**config.mk**
```make
export PLATFORM = asap7
export DESIGN_NAME = serial_add_sub_unit
export DESIGN_NICKNAME = d
export VERILOG_FILES = /design/src/rtl/serial_add_sub_unit.sv
export SDC_FILE = /design/constraint.sdc
export NUM_CORES = 1
export LEC_CHECK = 0
export BUFFER_PORTS_ARGS = -buffer_cell BUFx2_ASAP7_75t_R
export CORE_MARGIN = 1.5
export CORE_UTILIZATION = 56
export CORNER = WC
export CTS_BUF_LIST = BUFx4_ASAP7_75t_R BUFx8_ASAP7_75t_R
export CTS_CLUSTER_SIZE = 16
export DETAILED_ROUTE_END_ITERATION = 10
export HOLD_SLACK_MARGIN = 8.0
export PLACE_DENSITY = 0.79
export SLEW_MARGIN = 30
export SYNTH_ARGS = -nofsm -noshare
export SYNTH_HDL_FRONTEND = slang
export SYNTH_SLANG_ARGS = --single-unit
```
**constraint.sdc**
```tcl
# times in ps, capacitances in fF
create_clock -name Clk -period 1530 [get_ports Clk]
set_input_delay 306 -clock Clk [delete_from_list [all_inputs] [get_ports Clk]]
set_output_delay 306 -clock Clk [all_outputs]
set_load 3 [all_outputs]
```
**src/rtl/serial_add_sub_unit.sv**
```systemverilog
// serial_add_sub_unit: multi-cycle WIDTH-bit adder/subtractor, CHUNK bits per clock, LSB chunk first.
// Ports: Clk/Rst_n (sync active-low); Start, A, B, Cin, Sub sampled when not Busy;
//        Busy high during the N compute cycles; Done one-cycle pulse; Sum, Cout, Ovf registered result.
module serial_add_sub_unit #(
  parameter int WIDTH = 16,
  parameter int CHUNK = 4
) (
  input  logic             Clk,
  input  logic             Rst_n,
  input  logic             Start,
  input  logic [WIDTH-1:0] A,
  input  logic [WIDTH-1:0] B,
  input  logic             Cin,
  input  logic             Sub,
  output logic             Busy,
  output logic             Done,
  output logic [WIDTH-1:0] Sum,
  output logic             Cout,
  output logic             Ovf
);
  localparam int N  = WIDTH / CHUNK;
  localparam int KW = N > 1 ? $clog2(N) : 1;
  typedef enum logic [1:0] {IDLE, RUN, DONE} state_t;
  state_t state_q, state_d;
  logic [WIDTH-1:0] a_q, a_d, b_q, b_d, res_q, res_d, sum_q, sum_d;
  logic [KW-1:0] k_q, k_d;
  logic carry_q, carry_d, cout_q, cout_d, ovf_q, ovf_d;
  logic [CHUNK-1:0] a_ch, b_ch, s_ch;
  logic co, ci_msb;
  assign a_ch = a_q[k_q*CHUNK +: CHUNK];
  assign b_ch = b_q[k_q*CHUNK +: CHUNK];
  assign {co, s_ch} = {1'b0, a_ch} + {1'b0, b_ch} + {{CHUNK{1'b0}}, carry_q};
  // carry into the chunk MSB recovered from its sum bit; only meaningful on the last chunk
  assign ci_msb = s_ch[CHUNK-1] ^ a_ch[CHUNK-1] ^ b_ch[CHUNK-1];
  assign Busy = state_q == RUN;
  assign Done = state_q == DONE;
  assign Sum  = sum_q;
  assign Cout = cout_q;
  assign Ovf  = ovf_q;
  always_comb begin
    state_d = state_q;
    a_d     = a_q;
    b_d     = b_q;
    res_d   = res_q;
    k_d     = k_q;
    carry_d = carry_q;
    sum_d   = sum_q;
    cout_d  = cout_q;
    ovf_d   = ovf_q;
    if (state_q == RUN) begin
      res_d[k_q*CHUNK +: CHUNK] = s_ch;
      carry_d = co;
      k_d     = k_q + 1'b1;
      if (k_q == KW'(N - 1)) begin
        state_d = DONE;
        sum_d   = res_d;
        cout_d  = co;
        ovf_d   = co ^ ci_msb;
      end
    end else if (Start) begin
      // subtraction as A + ~B + ~Cin, so Cout reads as not-borrow
      state_d = RUN;
      a_d     = A;
      b_d     = Sub ? ~B : B;
      carry_d = Sub ? ~Cin : Cin;
      k_d     = '0;
    end else begin
      state_d = IDLE;
    end
  end
  always_ff @(posedge Clk) begin
    if (!Rst_n) begin
      state_q <= IDLE;
      a_q     <= '0;
      b_q     <= '0;
      res_q   <= '0;
      k_q     <= '0;
      carry_q <= 1'b0;
      sum_q   <= '0;
      cout_q  <= 1'b0;
      ovf_q   <= 1'b0;
    end else begin
      state_q <= state_d;
      a_q     <= a_d;
      b_q     <= b_d;
      res_q   <= res_d;
      k_q     <= k_d;
      carry_q <= carry_d;
      sum_q   <= sum_d;
      cout_q  <= cout_d;
      ovf_q   <= ovf_d;
    end
  end
endmodule

```
**asap7_excerpts/config.mk**
```make
# Some lines of asap7/config.mk
# The design's config.mk overrides what is set with ?=.
export DONT_USE_CELLS          = *x1p*_ASAP7* *xp*_ASAP7*
export DONT_USE_CELLS          += SDF* ICG*
export PLACE_DENSITY ?= 0.60
export MIN_ROUTING_LAYER       ?= M2
export MIN_CLK_ROUTING_LAYER   ?= M4
export MAX_ROUTING_LAYER       ?= M7
```
**asap7_excerpts/tech.lef**
```lef
# Some lines of asap7/lef/asap7_tech_1x_201209.lef
LAYER M2
  TYPE ROUTING ;
  DIRECTION HORIZONTAL ;
  WIDTH 0.018 ;
  PITCH 0.045 0.036 ;
END M2
LAYER M3
  TYPE ROUTING ;
  DIRECTION VERTICAL ;
  PITCH 0.036 ;
  WIDTH 0.018 ;
END M3
LAYER M4
  TYPE ROUTING ;
  DIRECTION HORIZONTAL ;
  PITCH 0.048 ;
  WIDTH 0.024 ;
END M4
LAYER M5
  TYPE ROUTING ;
  DIRECTION VERTICAL ;
  PITCH 0.048 ;
  WIDTH 0.024 ;
END M5
LAYER M6
  TYPE ROUTING ;
  DIRECTION HORIZONTAL ;
  PITCH 0.064 ;
  WIDTH 0.032 ;
END M6
LAYER M7
  TYPE ROUTING ;
  DIRECTION VERTICAL ;
  PITCH 0.064 ;
  WIDTH 0.032 ;
  TYPE ROUTING ;
  DIRECTION VERTICAL ;
END M7
# Some lines of asap7/lef/asap7sc7p5t_28_R_1x_220121a.lef
SITE asap7sc7p5t
  CLASS CORE ;
  SIZE 0.054 BY 0.270 ;
END asap7sc7p5t
```
**asap7_excerpts/setRC.tcl**
```tcl
# Some lines of asap7/setRC.tcl
# kohm/um and fF/um, for estimates until the routed wires are extracted.
set_layer_rc -layer M2 -resistance 4.62311E-02 -capacitance 1.84542E-01
set_layer_rc -layer M3 -resistance 3.63251E-02 -capacitance 1.53955E-01
set_layer_rc -layer M4 -resistance 2.03083E-02 -capacitance 1.89434E-01
set_layer_rc -layer M5 -resistance 1.93005E-02 -capacitance 1.71593E-01
set_layer_rc -layer M6 -resistance 1.18619E-02 -capacitance 1.76146E-01
set_layer_rc -layer M7 -resistance 1.25311E-02 -capacitance 1.47030E-01
set_wire_rc -signal -resistance 3.23151E-02 -capacitance 1.73323E-01
set_wire_rc -clock -resistance 5.13971E-02 -capacitance 1.44549E-01
```
**asap7_excerpts/cells.lib**
```liberty
/* Parts of the Liberty data used for synthesis and timing (excerpt, values as in the source). It
   holds, for a selection of cell families, the type with the most total area after synthesis of the
   first run. It also covers part of the worst setup path after synthesis of the first run. Some of
   that path's arcs have their delay table, with only the index points near the path's slews and
   loads. Where several tables fit an arc's edges, the slowest sets its delay; tables that set no
   delay on this path are left out. Further tables are examples, with their first few index points
   only. All files have the units and conditions of the first. Other cells, attributes and tables
   are omitted. */
/* asap7/lib/NLDM/asap7sc7p5t_AO_RVT_SS_nldm_211120.lib.gz */
library (asap7sc7p5t_AO_RVT_SS_nldm_211120) {
  delay_model : table_lookup;
  capacitive_load_unit (1,ff);
  leakage_power_unit : "1pW";
  time_unit : "1ps";
  voltage_unit : "1V";
  input_threshold_pct_fall : 50;
  input_threshold_pct_rise : 50;
  nom_temperature : 100;
  nom_voltage : 0.63;
  output_threshold_pct_fall : 50;
  output_threshold_pct_rise : 50;
  slew_lower_threshold_pct_fall : 10;
  slew_lower_threshold_pct_rise : 10;
  slew_upper_threshold_pct_fall : 90;
  slew_upper_threshold_pct_rise : 90;
  operating_conditions (PVT_0P63V_100C) {
    process : 1;
    temperature : 100;
    voltage : 0.63;
  }
  lu_table_template (delay_template_7x7_x1) {
    variable_1 : input_net_transition;
    variable_2 : total_output_net_capacitance;
  }
  cell (AO211x2_ASAP7_75t_R) {
    area : 0.23328;
    pin (Y) {
      direction : output;
      function : "(A1 * A2) + (B) + (C)";
      timing () {
        related_pin : "C";
        timing_sense : positive_unate;
        timing_type : combinational;
        when : "(A1 * !A2 * !B)";
        cell_fall (delay_template_7x7_x1) {
          index_1 ("10, 20, 40, 80");
          index_2 ("1.44, 2.88");
          values ( \
            "35.7212, 41.0149", \
            "38.1993, 43.502", \
            "43.6756, 48.9364", \
            "51.4716, 56.9572" \
          );
        }
      }
    }
    pin (A1) {
      direction : input;
      capacitance : 0.843544;
    }
    pin (A2) {
      direction : input;
      capacitance : 0.793978;
    }
    pin (B) {
      direction : input;
      capacitance : 0.768002;
    }
    pin (C) {
      direction : input;
      capacitance : 0.807729;
    }
  }
  cell (AO21x1_ASAP7_75t_R) {
    area : 0.08748;
    pin (Y) {
      direction : output;
      function : "(A1 * A2) + (B)";
      timing () {
        related_pin : "A1";
        timing_sense : positive_unate;
        timing_type : combinational;
        cell_fall (delay_template_7x7_x1) {
          index_1 ("20, 40");
          index_2 ("0.72, 1.44");
          values ( \
            "33.9511, 38.566", \
            "39.9389, 44.5827" \
          );
        }
      }
    }
    pin (A1) {
      direction : input;
      capacitance : 0.514506;
    }
    pin (A2) {
      direction : input;
      capacitance : 0.528252;
    }
    pin (B) {
      direction : input;
      capacitance : 0.529141;
    }
  }
}
/* asap7/lib/NLDM/asap7sc7p5t_INVBUF_RVT_SS_nldm_220122.lib.gz */
library (asap7sc7p5t_INVBUF_RVT_SS_nldm_211120) {
  lu_table_template (delay_template_7x7_x1) {
    variable_1 : input_net_transition;
    variable_2 : total_output_net_capacitance;
  }
  cell (BUFx2_ASAP7_75t_R) {
    area : 0.0729;
    leakage_power () {
      value : 1885.9;
    }
    pin (Y) {
      direction : output;
      function : "A";
    }
    pin (A) {
      direction : input;
      capacitance : 0.5065;
    }
  }
  cell (BUFx6f_ASAP7_75t_R) {
    area : 0.1458;
    pin (Y) {
      direction : output;
      function : "A";
      timing () {
        related_pin : "A";
        timing_sense : positive_unate;
        timing_type : combinational;
        cell_rise (delay_template_7x7_x1) {
          index_1 ("10, 20, 40, 80");
          index_2 ("5.76, 11.52");
          values ( \
            "26.2877, 32.9521", \
            "29.8465, 36.5101", \
            "36.4116, 43.1712", \
            "45.89, 52.7456" \
          );
        }
      }
    }
    pin (A) {
      direction : input;
      capacitance : 1.11924;
    }
  }
  cell (INVx4_ASAP7_75t_R) {
    area : 0.08748;
    pin (Y) {
      direction : output;
      function : "!A";
      timing () {
        related_pin : "A";
        timing_sense : negative_unate;
        timing_type : combinational;
        cell_fall (delay_template_7x7_x1) {
          index_1 ("10, 20, 40");
          index_2 ("2.88, 5.76, 11.52");
          values ( \
            "9.56496, 13.1347, 20.1504", \
            "12.7485, 16.8706, 24.0388", \
            "17.1784, 22.9865, 31.6428" \
          );
        }
      }
    }
    pin (A) {
      direction : input;
      capacitance : 2.17094;
    }
  }
}
/* asap7/lib/NLDM/asap7sc7p5t_OA_RVT_SS_nldm_211120.lib.gz */
library (asap7sc7p5t_OA_RVT_SS_nldm_211120) {
  lu_table_template (delay_template_7x7_x1) {
    variable_1 : input_net_transition;
    variable_2 : total_output_net_capacitance;
  }
  power_lut_template (power_template_7x7_x1) {
    variable_1 : input_transition_time;
    variable_2 : total_output_net_capacitance;
  }
  cell (OA211x2_ASAP7_75t_R) {
    area : 0.11664;
    leakage_power () {
      value : 2244.72;
    }
    pin (Y) {
      direction : output;
      function : "(A1 * B * C) + (A2 * B * C)";
      timing () {
        related_pin : "B";
        timing_sense : positive_unate;
        timing_type : combinational;
        when : "(A1 * A2 * C)";
        cell_fall (delay_template_7x7_x1) {
          index_1 ("10, 20, 40");
          index_2 ("1.44, 2.88, 5.76");
          values ( \
            "54.3689, 60.5942, 70.3764", \
            "57.5715, 63.7942, 73.5612", \
            "64.5959, 70.8144, 80.6286" \
          );
        }
      }
      internal_power () {
        related_pin : "C";
        when : "(!A1 * A2 * B)";
        rise_power (power_template_7x7_x1) {
          index_1 ("5, 10, 20");
          index_2 ("1.44, 2.88, 5.76");
          values ( \
            "0.144204, 0.147983, 0.153356", \
            "0.143526, 0.147316, 0.152739", \
            "0.142332, 0.146423, 0.15177" \
          );
        }
      }
    }
    pin (A1) {
      direction : input;
      capacitance : 0.452518;
    }
    pin (A2) {
      direction : input;
      capacitance : 0.481403;
    }
    pin (B) {
      direction : input;
      capacitance : 0.364942;
    }
    pin (C) {
      direction : input;
      capacitance : 0.375156;
    }
  }
}
/* asap7/lib/NLDM/asap7sc7p5t_SEQ_RVT_SS_nldm_220123.lib */
library (asap7sc7p5t_SEQ_RVT_SS_nldm_220123) {
  lu_table_template (delay_template_7x7) {
    variable_1 : input_net_transition;
    variable_2 : total_output_net_capacitance;
  }
  power_lut_template (passive_power_template_7x1) {
    variable_1 : input_transition_time;
  }
  cell (DFFHQNx1_ASAP7_75t_R) {
    area : 0.2916;
    leakage_power () {
      value : 3148.24;
    }
    pin (QN) {
      direction : output;
      function : "IQN";
      timing () {
        related_pin : "CLK";
        timing_sense : non_unate;
        timing_type : rising_edge;
        cell_rise (delay_template_7x7) {
          index_1 ("5, 10");
          index_2 ("0.72, 1.44, 2.88");
          values ( \
            "68.8935, 76.5347, 89.0468", \
            "70.7005, 78.3365, 90.8545" \
          );
        }
      }
    }
    pin (CLK) {
      direction : input;
      capacitance : 0.446638;
      internal_power () {
        when : "(!D * !QN)";
        fall_power (passive_power_template_7x1) {
          index_1 ("5, 10");
          values ( \
            "0.451302, 0.449199" \
          );
        }
      }
    }
    pin (D) {
      direction : input;
      capacitance : 0.524726;
    }
    ff (IQN,IQNN) {
      clocked_on : "CLK";
      next_state : "!D";
    }
  }
}
/* asap7/lib/NLDM/asap7sc7p5t_SIMPLE_RVT_SS_nldm_211120.lib.gz */
library (asap7sc7p5t_SIMPLE_RVT_SS_nldm_211120) {
  lu_table_template (delay_template_7x7_x1) {
    variable_1 : input_net_transition;
    variable_2 : total_output_net_capacitance;
  }
  cell (FAx1_ASAP7_75t_R) {
    area : 0.20412;
    pin (CON) {
      direction : output;
      function : "(!A * !B) + (!A * !CI) + (!B * !CI)";
      timing () {
        related_pin : "B";
        timing_sense : negative_unate;
        timing_type : combinational;
        when : "(!A * CI)";
        cell_rise (delay_template_7x7_x1) {
          index_1 ("20, 40, 80");
          index_2 ("0.72, 1.44, 2.88");
          values ( \
            "35.271, 44.8425, 63.7825", \
            "41.2688, 50.8346, 69.5097", \
            "52.4796, 63.4268, 82.0602" \
          );
        }
      }
    }
    pin (SN) {
      direction : output;
      function : "(A * B * !CI) + (A * !B * CI) + (!A * B * CI) + (!A * !B * !CI)";
    }
    pin (A) {
      direction : input;
      capacitance : 1.68142;
    }
    pin (B) {
      direction : input;
      capacitance : 1.83977;
    }
    pin (CI) {
      direction : input;
      capacitance : 1.3961;
    }
  }
}
```
# == Word level (Yosys, flattened, before mapping) ==
# Index checks and enable logic that the tools add are counted.
# word_totals
register_bits,71
wordCells,40
# classes
add_sub_neg,4
eq_ne,4
shifts,4
n_mux,10
bitwise_logic,6
n_reduce_logical,3
# ops
op,n
negation 4 -> 34 bit,1
"variable shift 4 x 34 -> 16 bit, first input constant",1
variable part select 4 x 34 -> 16 bit,1
variable part select 16 x 5 -> 4 bit,2
bitwise mux 16 bit,1
two-way mux 16 bit,1
NOT 16 bit,1
two-way mux 2 bit,4
adder 4 x 4 -> 5 bit,1
adder 5 x 1 -> 5 bit,1
"equality test 2 bit, second input constant",2
two-way mux 1 bit,4
AND reduction 2 bit,2
bitwise XOR 1 bit,3
"adder 2 x 1 -> 2 bit, second input constant",1
"equality test 2 x 1 -> 1 bit, second input constant",1
"!= test 2 x 1 -> 1 bit, second input constant",1
NOT 1 bit,2
nonzero test 2 bit,1

# == Depth between registers and ports, before layout ==
# Gate-level depths: netlist of the first run.
# depth
ltp_word,6
depth_mapped,14
ltp_nobuf,10

# == Worst setup path before layout of the first run ==
# No wires, ideal clock.
# synth_path
path_type,flip-flop to flip-flop
start,reg k_q[0]
end,reg carry_q
setup_ps,7.9
arrival_time_ps,585.9
setup_slack_ps,936.2
stages_incl_launch_ff,15
path_buffers,4
synth_period_minus_slack_ps,593.8
path_cell_list,DFFHQNx1 BUFx6f INVx4 BUFx6f OA211x2 AO21x1 FAx1 BUFx2 INVx1 FAx1 INVx1 AO211x2 AO21x1 OA211x2 BUFx6f
# synth_between
elab_chain_len,4
word_cells_on_any_way,5
# synth_lines
element,line,source
from (decl),26,"logic [KW-1:0] k_q, k_d;"
from (signal assigned),87,k_q <= k_d;
"variable part select 16 x 5 -> 4 bit, on equally long branches","30, 31",
adder 4 x 4 -> 5 bit *,32,"assign {co, s_ch} = {1'b0, a_ch} + {1'b0, b_ch} + {{CHUNK{1'b0}}, carry_q};"
adder 5 x 1 -> 5 bit *,32,
two-way mux 1 bit *,50,if (state_q == RUN) begin
to (signal assigned),88,carry_q <= carry_d;
to (decl),27,"logic carry_q, carry_d, cout_q, cout_d, ovf_q, ovf_d;"
# Mark *: on every way between the ends. The rest lies on a longest branch, timed or not.
# A chain may end at the register's enable or synchronous reset.

# == Worst setup path after layout of the first run ==
# layout_path
start,reg k_q[1]
end,reg carry_q
# Same word-level chain as after synthesis.

# == Use of the excerpt's cells after synthesis of the first run ==
# synth_cells_by_type
cell,n,total_area_um2
DFFHQNx1,67,19.537
OA211x2,60,6.998
BUFx2,75,5.468
AO211x2,14,3.266
AO21x1,13,1.137
BUFx6f,5,0.729
FAx1,2,0.408
INVx4,2,0.175
types not in the excerpt (24),195,18.415
total,433,56.133

# == Slew, load and delay along the worst setup path after synthesis of the first run ==
# No wires, ideal clock.
# synth_path_start
path_type,flip-flop to flip-flop
launch_clock_arrival_ps,0.0
# synth_path_arcs
cell,pins,edge_in_out,in_slew_ps,load_cap_fF,cell_delay_ps
DFFHQNx1,CLK to QN,rise to rise,0.0,1.12,71.3
BUFx6f,A to Y,rise to rise,34.2,8.61,37.8
INVx4,A to Y,rise to fall,26.9,5.34,18.3
BUFx6f,A to Y,fall to fall,19.4,5.73,31.9
OA211x2,C to Y,fall to fall,17.0,0.53,55.3
AO21x1,B to Y,fall to fall,19.8,1.84,41.7
FAx1,B to CON,fall to rise,26.0,0.51,34.2
BUFx2,A to Y,rise to rise,50.4,4.60,50.5
INVx1,A to Y,rise to fall,38.9,1.40,22.9
FAx1,CI to CON,fall to rise,23.6,0.58,31.3
INVx1,A to Y,rise to fall,52.2,2.20,31.2
AO211x2,C to Y,fall to fall,33.8,2.64,46.4
AO21x1,A1 to Y,fall to fall,22.9,0.36,32.5
OA211x2,B to Y,fall to fall,12.3,1.12,53.7
BUFx6f,A to Y,fall to fall,22.9,0.52,27.0
# synth_path_end
arrival_time_ps,585.9
t_required_ps,1522.1
setup_slack_ps,936.2

==> results.cfg, run 1 <==
[floorplanning]
rows = 36
coreArea_sq_um = 97.1
die_area_sq_um = 169
fp.dieH_um = 13.0
start_util = 0.578
die_width_um = 13.0
io_pins = 57

[timing]
timing.hold.ws_ps = 79.3
rsz0062_at_grt = no
worstMarginPinSlew_ps = 210
period_share = 0.444
setup_tns_ps = 0
setup_violations = 0
fin_worst_skew_ps = 5.74
timing.fmax_mhz = 1470
finalCriticalPeriod_ps = 680
hold_violations = 0
relSlewSlack = 0.344
drv_slew = 0

[worst_setup_path]
crit_family = compound AO/OA/AOI/OAI gates
crit_type = flop to flop
crit_chain = BUFx6f -> BUFx4f -> NAND2x1 -> OA211x2 -> AO21x1 -> FAx1 -> INVx1 -> FAx1 -> INVx1 -> AO211x2 -> AO21x1 -> OA211x2
cp.buffers_inverters = 4
slowest_delay_ps = 112
cp_slowest_cell = DFFHQNx1
arrival_ps = 766
cp-end-kind = flop
cp-start-kind = flop
cp.required_ps = 1616
cp_max_fo = 10

[global_route]
grt_usage = 0.0650
grt_max_degree = 67
overflow = 0
grt_pass1_wl_mm = 1.44
grt_pass1_vias = 3239

[yosys]
yosysSeqAreaShare = 0.348
syn_area_per_cell_sq_um = 0.130
synth_nets = 472
synthCells = 433
ys_ff_latch = 67
synth_area_sq_um = 56.1
synth_warnings = 1
synth_cell_types = 32

[place]
detailed_place_hpwl_um = 649
place.port_buffers = 56
dp.cells = 479
routabilityCongestion = 0.516

[layout]
utilization = 0.593
final_common_cell = DFFHQNx1
final_cell_mix = DFFHQNx1 (67), NAND2x1 (61), OA211x2 (60)
n_antenna_cell = 0
stdcell_count = 494
nNetsFinal = 457
synthToLayoutAreaGrowth_pct = 2.62
drive_gt1_frac = 0.457

[detailed_routing]
routed_wl_um = 883
drc = 0
vias_per_cell = 6.82
ant_nets = 0
first_pass_iters = 3
drt_iter0_drc = 108
wl_per_cell_um = 1.79
vias = 3369

[cts]
cts_tree = built
ctsHoldBuffers = 0
clk_latency_ps = 90
cts.sinks = 67
ctsResizeCount = 0
cts_buffers = 9
root_buffer = BUFx4
clk_pin_slew_worst_paths_ps = 33
htree_num_levels = 3
clockBufferDepth = 2
cts_setup_buffers = 0

[pwr]
total_power_uw = 91.1
ir_drop_mv = 0.543
p_leak_uw = 0.683
power_density_nw_per_um2 = 1580

[outcome]
status = completed

[job]
maxCapViolations = 0

[worst_hold_path]
holdCritPathClass = flop to flop
[routing by layer]
metal	GRT usage	part of all wire	wire [um]	vias to the layer above
M1	-	-	-	1377
M2	0.147	0.40	356	1785
M3	0.120	0.46	409	167
M4	0.0267	0.083	73	40
M5	0.0255	0.050	44	0
M6	0	0	0	0
M7	0	0	0	-
[layout make-up]
type / count / area, sq um
Sequential cell: 67 / 19.5
Multi-Input combinational cell: 240 / 27.9
Fill cell: 490 / 39.5
Timing Repair Buffer: 63 / 4.77
Inverter: 37 / 1.72
Tap cell: 72 / 2.10
Clock buffer: 11 / 1.27
Clock inverter: 4 / 0.306
[worst paths after layout]
check	from	end	slack [ps]	depth (start not counted)
worst max-delay path	k_q[1]	carry_q	850	12
worst min-delay path	Sum[13]	Sum[13]	79	1
worst max register to register	k_q[1]	carry_q	850	12
worst min register to register	Sum[13]	Sum[13]	79	1
[power by group]
| group | internal (uW) | total, uW | switching (uW) |
|---|---|---|---|
| clock | 12.6 | 26.9 | 14.3 |
| sequential | 43.5 | 45.4 | 1.72 |
| combinational | 9.28 | 18.8 | 9.07 |
| total | 65.4 | 91.1 | 25.1 |
[cells by family (layout without fill, tap and decap cells)]
| group | count (synthesis) | after routing | share of synthesized area |
|---|---|---|---|
| compound gates | 113 | 113 | 0.267 |
| xor+xnor | 18 | 18 | 0.0517 |
| fa+ha+maj | 3 | 3 | 0.00961 |
| flops | 67 | 67 | 0.348 |
| buf+inv | 126 | 115 | 0.155 |
| simple gates | 106 | 106 | 0.168 |
[sequential cells by signal, indices dropped and copies added (netlist names)]
register / count
Cout: 1
Ovf: 1
Sum: 16
a_q: 16
b_q: 16
carry_q: 1
k_q: 2
res_q: 12
state_q: 2
[metrics by stage]
step | worst slack [ps] | area, sq um
2_1_floorplan | 936 | 56.1
3_3_place_gp | 819 | 55.5
3_5_place_dp | 812 | 56.0
4_1_cts | 851 | 57.6
5_1_grt | 827 | 57.6
6_report | 850 | 57.6
[synthesized netlist by cell type]
| cell type | instances | area share |
|---|---|---|
| BUFx2 | 75 | 0.097 |
| DFFHQNx1 | 67 | 0.35 |
| NAND2x1 | 61 | 0.095 |
| OA211x2 | 60 | 0.12 |
| INVx1 | 34 | 0.026 |
| XOR2x2 | 16 | 0.046 |
| AND2x2 | 15 | 0.023 |
| AO211x2 | 14 | 0.058 |
| AO21x1 | 13 | 0.020 |
| AND3x1 | 9 | 0.014 |
| BUFx3 | 9 | 0.014 |
| AOI211x1 | 7 | 0.022 |
| AOI21x1 | 7 | 0.015 |
| AND4x1 | 5 | 0.0091 |
| BUFx6f | 5 | 0.013 |
| NOR2x1 | 5 | 0.0078 |
| OR3x1 | 5 | 0.0078 |
| AOI22x1 | 3 | 0.0078 |
| OR4x1 | 3 | 0.0055 |
| AO221x1 | 2 | 0.0052 |
| AO22x1 | 2 | 0.0047 |
| AO32x1 | 2 | 0.0042 |
| FAx1 | 2 | 0.0073 |
| INVx4 | 2 | 0.0031 |
| OAI21x1 | 2 | 0.0042 |
| OR2x2 | 2 | 0.0031 |
| INVx2 | 1 | 0.0010 |
| MAJx2 | 1 | 0.0023 |
| NAND2x2 | 1 | 0.0026 |
| OA21x2 | 1 | 0.0018 |
| XNOR2x1 | 1 | 0.0031 |
| XNOR2x2 | 1 | 0.0029 |
No activity file was read; power rests on OpenSTA's default activity.
==> run 2: changes to the inputs <==
- CORE_UTILIZATION: 56 -> 54
- PLACE_DENSITY: 0.79 -> 0.8
- clock period: 1530 -> 560 ps (I/O delays scaled with it)
==> run 2 against run 1 <==
Net effect:
- global-route usage fell by 0.11 points
- worst hold slack got worse by 11 ps
- worst setup slack got worse by 830 ps
- clock skew rose by 0.25 ps
- final cell count rose by 1.6%
- total power rose to 2.7 times the previous value
- utilization fell by 2.0 points
- non-clock buffer count rose by 5
- combinational power rose to 2.7 times the previous value
- first-iteration DRC count rose by 33%
- sequential power rose to 2.7 times the previous value
- wire length rose by 2.7%
==> results.cfg, run 2 (synthesis results as in run 1) <==
[outcome]
status = completed

[place]
detailed_place_hpwl_um = 688
routabilityCongestion = 0.552
place.port_buffers = 56
place_area_sq_um = 56.4

[layout]
utilization = 0.573
n_antenna_cell = 0
final_common_cell = DFFHQNx1
final_cell_area_sq_um = 58.1
synthToLayoutAreaGrowth_pct = 3.58
nNetsFinal = 462
drive_gt1_frac = 0.467
final_cell_mix = DFFHQNx1 (67), BUFx2 (64), NAND2x1 (61)

[timing]
relSlewSlack = 0.445
drv_slew = 0
period_share = 0.967
hold_violations = 0
setup_violations = 0
timing.fmax_mhz = 1850
setup_tns_ps = 0
fin_worst_skew_ps = 5.99
worstMarginPinSlew_ps = 177
finalCriticalPeriod_ps = 541

[worst_setup_path]
timing.rr.start = k_q[1]
rrSetupSlack_ps = 19
cp-end-kind = flop
slowest_delay_ps = 89
timing.rr.end = res_q[7]
crit_family = compound AO/OA/AOI/OAI gates
cp_max_fo = 19
crit_type = flop to flop
crit_chain = BUFx6f -> NAND2x1 -> OA211x2 -> AO21x1 -> FAx1 -> BUFx2 -> AOI21x1 -> OR4x1 -> AOI22x1 -> AO21x1
crit_path_start = k_q[1]
cp-start-kind = flop
crit_top_cell = AO21x1
cp_slowest_cell = DFFHQNx1
arrival_ps = 612
cp.required_ps = 630
reg2reg_depth = 10
cp.buffers_inverters = 2

[global_route]
grt_pass1_vias = 3176
grt_pass1_wl_mm = 1.48
overflow = 0
grt_usage = 0.0639
grt_max_degree = 41

[floorplanning]
coreArea_sq_um = 101
io_pins = 57
start_util = 0.553
rows = 37
die_area_sq_um = 174
die_width_um = 13.2
fp.dieH_um = 13.2

[cts]
htree_num_levels = 3
clk_latency_ps = 91
clk_pin_slew_worst_paths_ps = 34
ctsResizeCount = 0
cts.sinks = 67
root_buffer = BUFx4
cts_buffers = 9
cts_tree = built
clockBufferDepth = 2

[detailed_routing]
first_pass_iters = 4
drc = 0
routed_wl_um = 907
vias_per_cell = 6.69
drt_iter0_drc = 144
vias = 3358
ant_nets = 0
wl_per_cell_um = 1.81

[pwr]
combinationalPowerShare = 0.206
clock_power_share = 0.296
switchingPower_uw = 69.1
ir_drop_mv = 1.56
p_seq_frac = 0.497
power_density_nw_per_um2 = 4290
netSwitchingFraction = 0.277
internal_power_uw = 179
p_leak_uw = 0.693

[worst_hold_path]
holdCritPathClass = input port to flop
hp-start = A[3]
holdPathEnd = a_q[3]
hold_depth = 2

[job]
maxCapViolations = 0
-- run 2: cell types whose count changed in the layout (fill, tap and decap cells not counted) --
cell	previous run	this run
BUFx2	57	64
BUFx3	4	1
BUFx4	9	11
BUFx6f	1	3
BUFx4f	1	0
BUFx8	2	1
INVx1	34	33
INVx2	2	3
INVx4	2	1
INVx5	1	2
-- run 2: per-layer routing --
layer  up-vias  global-route usage  routed length [um]
M2        1771               0.146                 377
M5           0              0.0285                  42
M1        1388                   -                   -
M6           0                   0                   0
M4          41              0.0237                  69
M3         158               0.116                 418
M7           -                   0                   0
-- run 2: worst max path at each step --
stage | slack [ps] | cells after the start | end
after floorplan | -20 | 13 | carry_q
after global placement | 26 | 10 | Ovf
after detailed placement | 15 | 10 | Ovf
after CTS | 11 | 11 | carry_q
after global routing | -0.3 | 10 | res_q[11]
final | 19 | 10 | res_q[7]
-- run 2: metrics by stage --
stage          hold WS, ps  total power (uW)  instances  setup WS, ps
2_1_floorplan         75.6               177        433         -19.9
3_3_place_gp          80.6               178        484          25.6
3_5_place_dp          81.4               179        484          14.8
4_1_cts               65.7               250        500          11.0
5_1_grt               60.4               257        502        -0.325
6_report              68.1               249        502          18.6
-- run 2: what timing repair did --
action | CTS | global route
setup endpoints to repair | 0 | 6
hold buffers | 0 | 0
setup buffers | 0 | 2
-- run 2: area by class of cell --
cell class / instances / area (sq um)
multi-input combinational: 240 / 27.9
fill: 511 / 43.3
timing repair buffer: 68 / 5.19
tap: 74 / 2.16
sequential: 67 / 19.5
inverter: 37 / 1.75
clock buffer: 12 / 1.30
clock inverter: 4 / 0.306
-- run 2: worst register-to-register path, delay by kind of cell (launching register included) --
kind	cells	stage delay, ps
AND/OR/NAND/NOR	2	85
adder cells (fa/ha/maj)	1	57
AO/OA/AOI/OAI	5	185
buffers and inverters	2	104
flip-flops	1	89
-- run 2: power by group through the flow --
stage / Sequential (uW) / Combinational [uW] / Clock [uW]
2_1_floorplan: 127 / 50.1 / 0
3_3_place_gp: 128 / 50.3 / 0
5_1_grt: 124 / 54.0 / 78.4
4_1_cts: 124 / 51.1 / 74.7
3_5_place_dp: 128 / 51.0 / 0
6_report: 124 / 51.4 / 73.8
==> run 3: changes to the inputs <==
- BUFFER_PORTS_ARGS: -buffer_cell BUFx2_ASAP7_75t_R -> not set
- CORE_UTILIZATION: 54 -> 56
- DONT_BUFFER_PORTS: not set -> 1
- PLACE_DENSITY: 0.8 -> 0.77
- clock period: 560 -> 440 ps (I/O delays scaled with it)
==> run 3 against run 2 <==
Net effect:
- the run now ends with setup timing unresolved
- worst setup slack worse by 91 ps
- wire length increased by 0.22%
- global-route usage grew 0.40 points
- utilization rose by 0.63 points
- sequential share of layout area increased by 1.1 points
==> results.cfg, run 3 (synthesis results as in run 1) <==
[cts]
clockBufferDepth = 2
htree_num_levels = 3
clk_latency_ps = 90
clk_pin_slew_worst_paths_ps = 33
cts_tree = built
root_buffer = BUFx4
cts.sinks = 67
cts_buffers = 9

[timing]
hold_violations = 0
period_share = 1.17
relSlewSlack = 0.546
timing.fmax_mhz = 1950
rsz0062_at_grt = yes
setup_violations = 15
fin_worst_skew_ps = 5.48
drv_slew = 0
timing.hold.ws_ps = 17.5
worstMarginPinSlew_ps = 145
worst_slack_ps = -72.8
finalCriticalPeriod_ps = 513

[global_route]
grt_max_degree = 66
grt_usage = 0.0679
grt_pass1_vias = 3069
grt_pass1_wl_mm = 1.47
overflow = 0

[worst_setup_path]
cp-start-kind = flop
cp_max_fo = 9
cp_slowest_cell = FAx1
crit_type = flop to flop
crit_chain = BUFx6f -> NAND2x2 -> OA211x2 -> AO21x1 -> FAx1 -> INVx2 -> FAx1 -> INVx1 -> OA211x2
arrival_ps = 582
slowest_delay_ps = 90
cp-end-kind = flop
cp.required_ps = 509

[place]
place_ws_ps = -75.4
detailed_place_hpwl_um = 684
place.port_buffers = 0
routabilityCongestion = 0.550

[layout]
n_antenna_cell = 0
synthToLayoutAreaGrowth_pct = 0.260
drive_gt1_frac = 0.428
nNetsFinal = 431
n_fill_cell = 491
final_common_cell = DFFHQNx1
final_cell_mix = DFFHQNx1 (67), NAND2x1 (60), OA211x2 (60)

[pwr]
internal_power_uw = 228
p_leak_uw = 0.671
switchingPower_uw = 85.2
combinationalPowerShare = 0.199
power_density_nw_per_um2 = 5580
netSwitchingFraction = 0.271
clock_power_share = 0.299
ir_drop_mv = 2.26
p_seq_frac = 0.501

[floorplanning]
fp.dieH_um = 13.0
die_width_um = 13.0
io_pins = 57
rows = 36
coreArea_sq_um = 97.1
die_area_sq_um = 169
start_util = 0.578

[detailed_routing]
drt_iter0_drc = 105
first_pass_iters = 4
drc = 0
vias = 3253
ant_nets = 0
vias_per_cell = 6.94
routed_wl_um = 909
wl_per_cell_um = 1.94

[outcome]
violations = setup timing
status = complete, but fails checks

[job]
maxCapViolations = 0

[worst_hold_path]
holdCritPathClass = input port to flop
run 3: worst paths after layout:
| kind | startpoint | to | slack (ps) | cells past startpoint |
|---|---|---|---|---|
| worst max-delay path | k_q[1] | res_q[5] | -73 | 9 |
| worst min-delay path | Rst_n | state_q[1] | 17 | 1 |
| worst max register to register | k_q[1] | res_q[5] | -73 | 9 |
| worst min register to register | Sum[13] | Sum[13] | 79 | 1 |
run 3: cell type report:
cell class / count / area (sq um) / area share
Clock buffer: 12 / 1.30 / 0.0231
Clock inverter: 4 / 0.306 / 0.00544
Inverter: 37 / 1.75 / 0.0311
Multi-Input combinational cell: 240 / 28.0 / 0.497
Sequential cell: 67 / 19.5 / 0.347
Tap cell: 72 / 2.10 / 0.0373
Timing Repair Buffer: 37 / 3.32 / 0.0591
run 3: critical path: cells and delay by family (launching register included):
family / cells / cell delay, ps
AOI/OAI and AO/OA: 3 / 144
adders and majority gates: 2 / 144
buffers and inverters: 3 / 106
DFF: 1 / 85
and+or+nand+nor: 1 / 12
run 3: what timing repair did:
item	in CTS	in global routing
endpoints found under the hold margin	2	0
setup buffers	1	0
setup endpoints to repair	15	18
gates cloned	0	0
hold buffers	1	0
pin swaps	2	1
resized for setup	1	2
run 3: metal layers:
metal	wire, um	GRT usage	part of all wire	vias to the layer above
M7	0	0	0	-
M6	0	0	0	0
M5	55	0.0333	0.061	0
M4	66	0.0214	0.073	42
M3	415	0.123	0.46	152
M2	372	0.157	0.41	1733
M1	-	-	-	1326
run 3: stage by stage:
stage	utilization	std cells	setup TNS [ps]	area (sq um)	total power, uW
5_1_grt	0.580	469	-1266	56.3	323
2_1_floorplan	-	433	-1417	56.4	226
3_3_place_gp	0.561	451	-792	54.4	224
4_1_cts	0.579	469	-956	56.2	315
3_5_place_dp	0.561	451	-940	54.4	224
6_report	0.580	469	-919	56.3	314
run 3: power by group through the flow:
| stage | logic [uW] | clock network, uW | registers [uW] |
|---|---|---|---|
| 6_report | 62.6 | 94.0 | 157 |
| 5_1_grt | 65.8 | 99.7 | 158 |
| 4_1_cts | 62.3 | 95.3 | 157 |
| 3_5_place_dp | 61.6 | 0 | 163 |
| 3_3_place_gp | 61.0 | 0 | 163 |
| 2_1_floorplan | 64.3 | 0 | 162 |
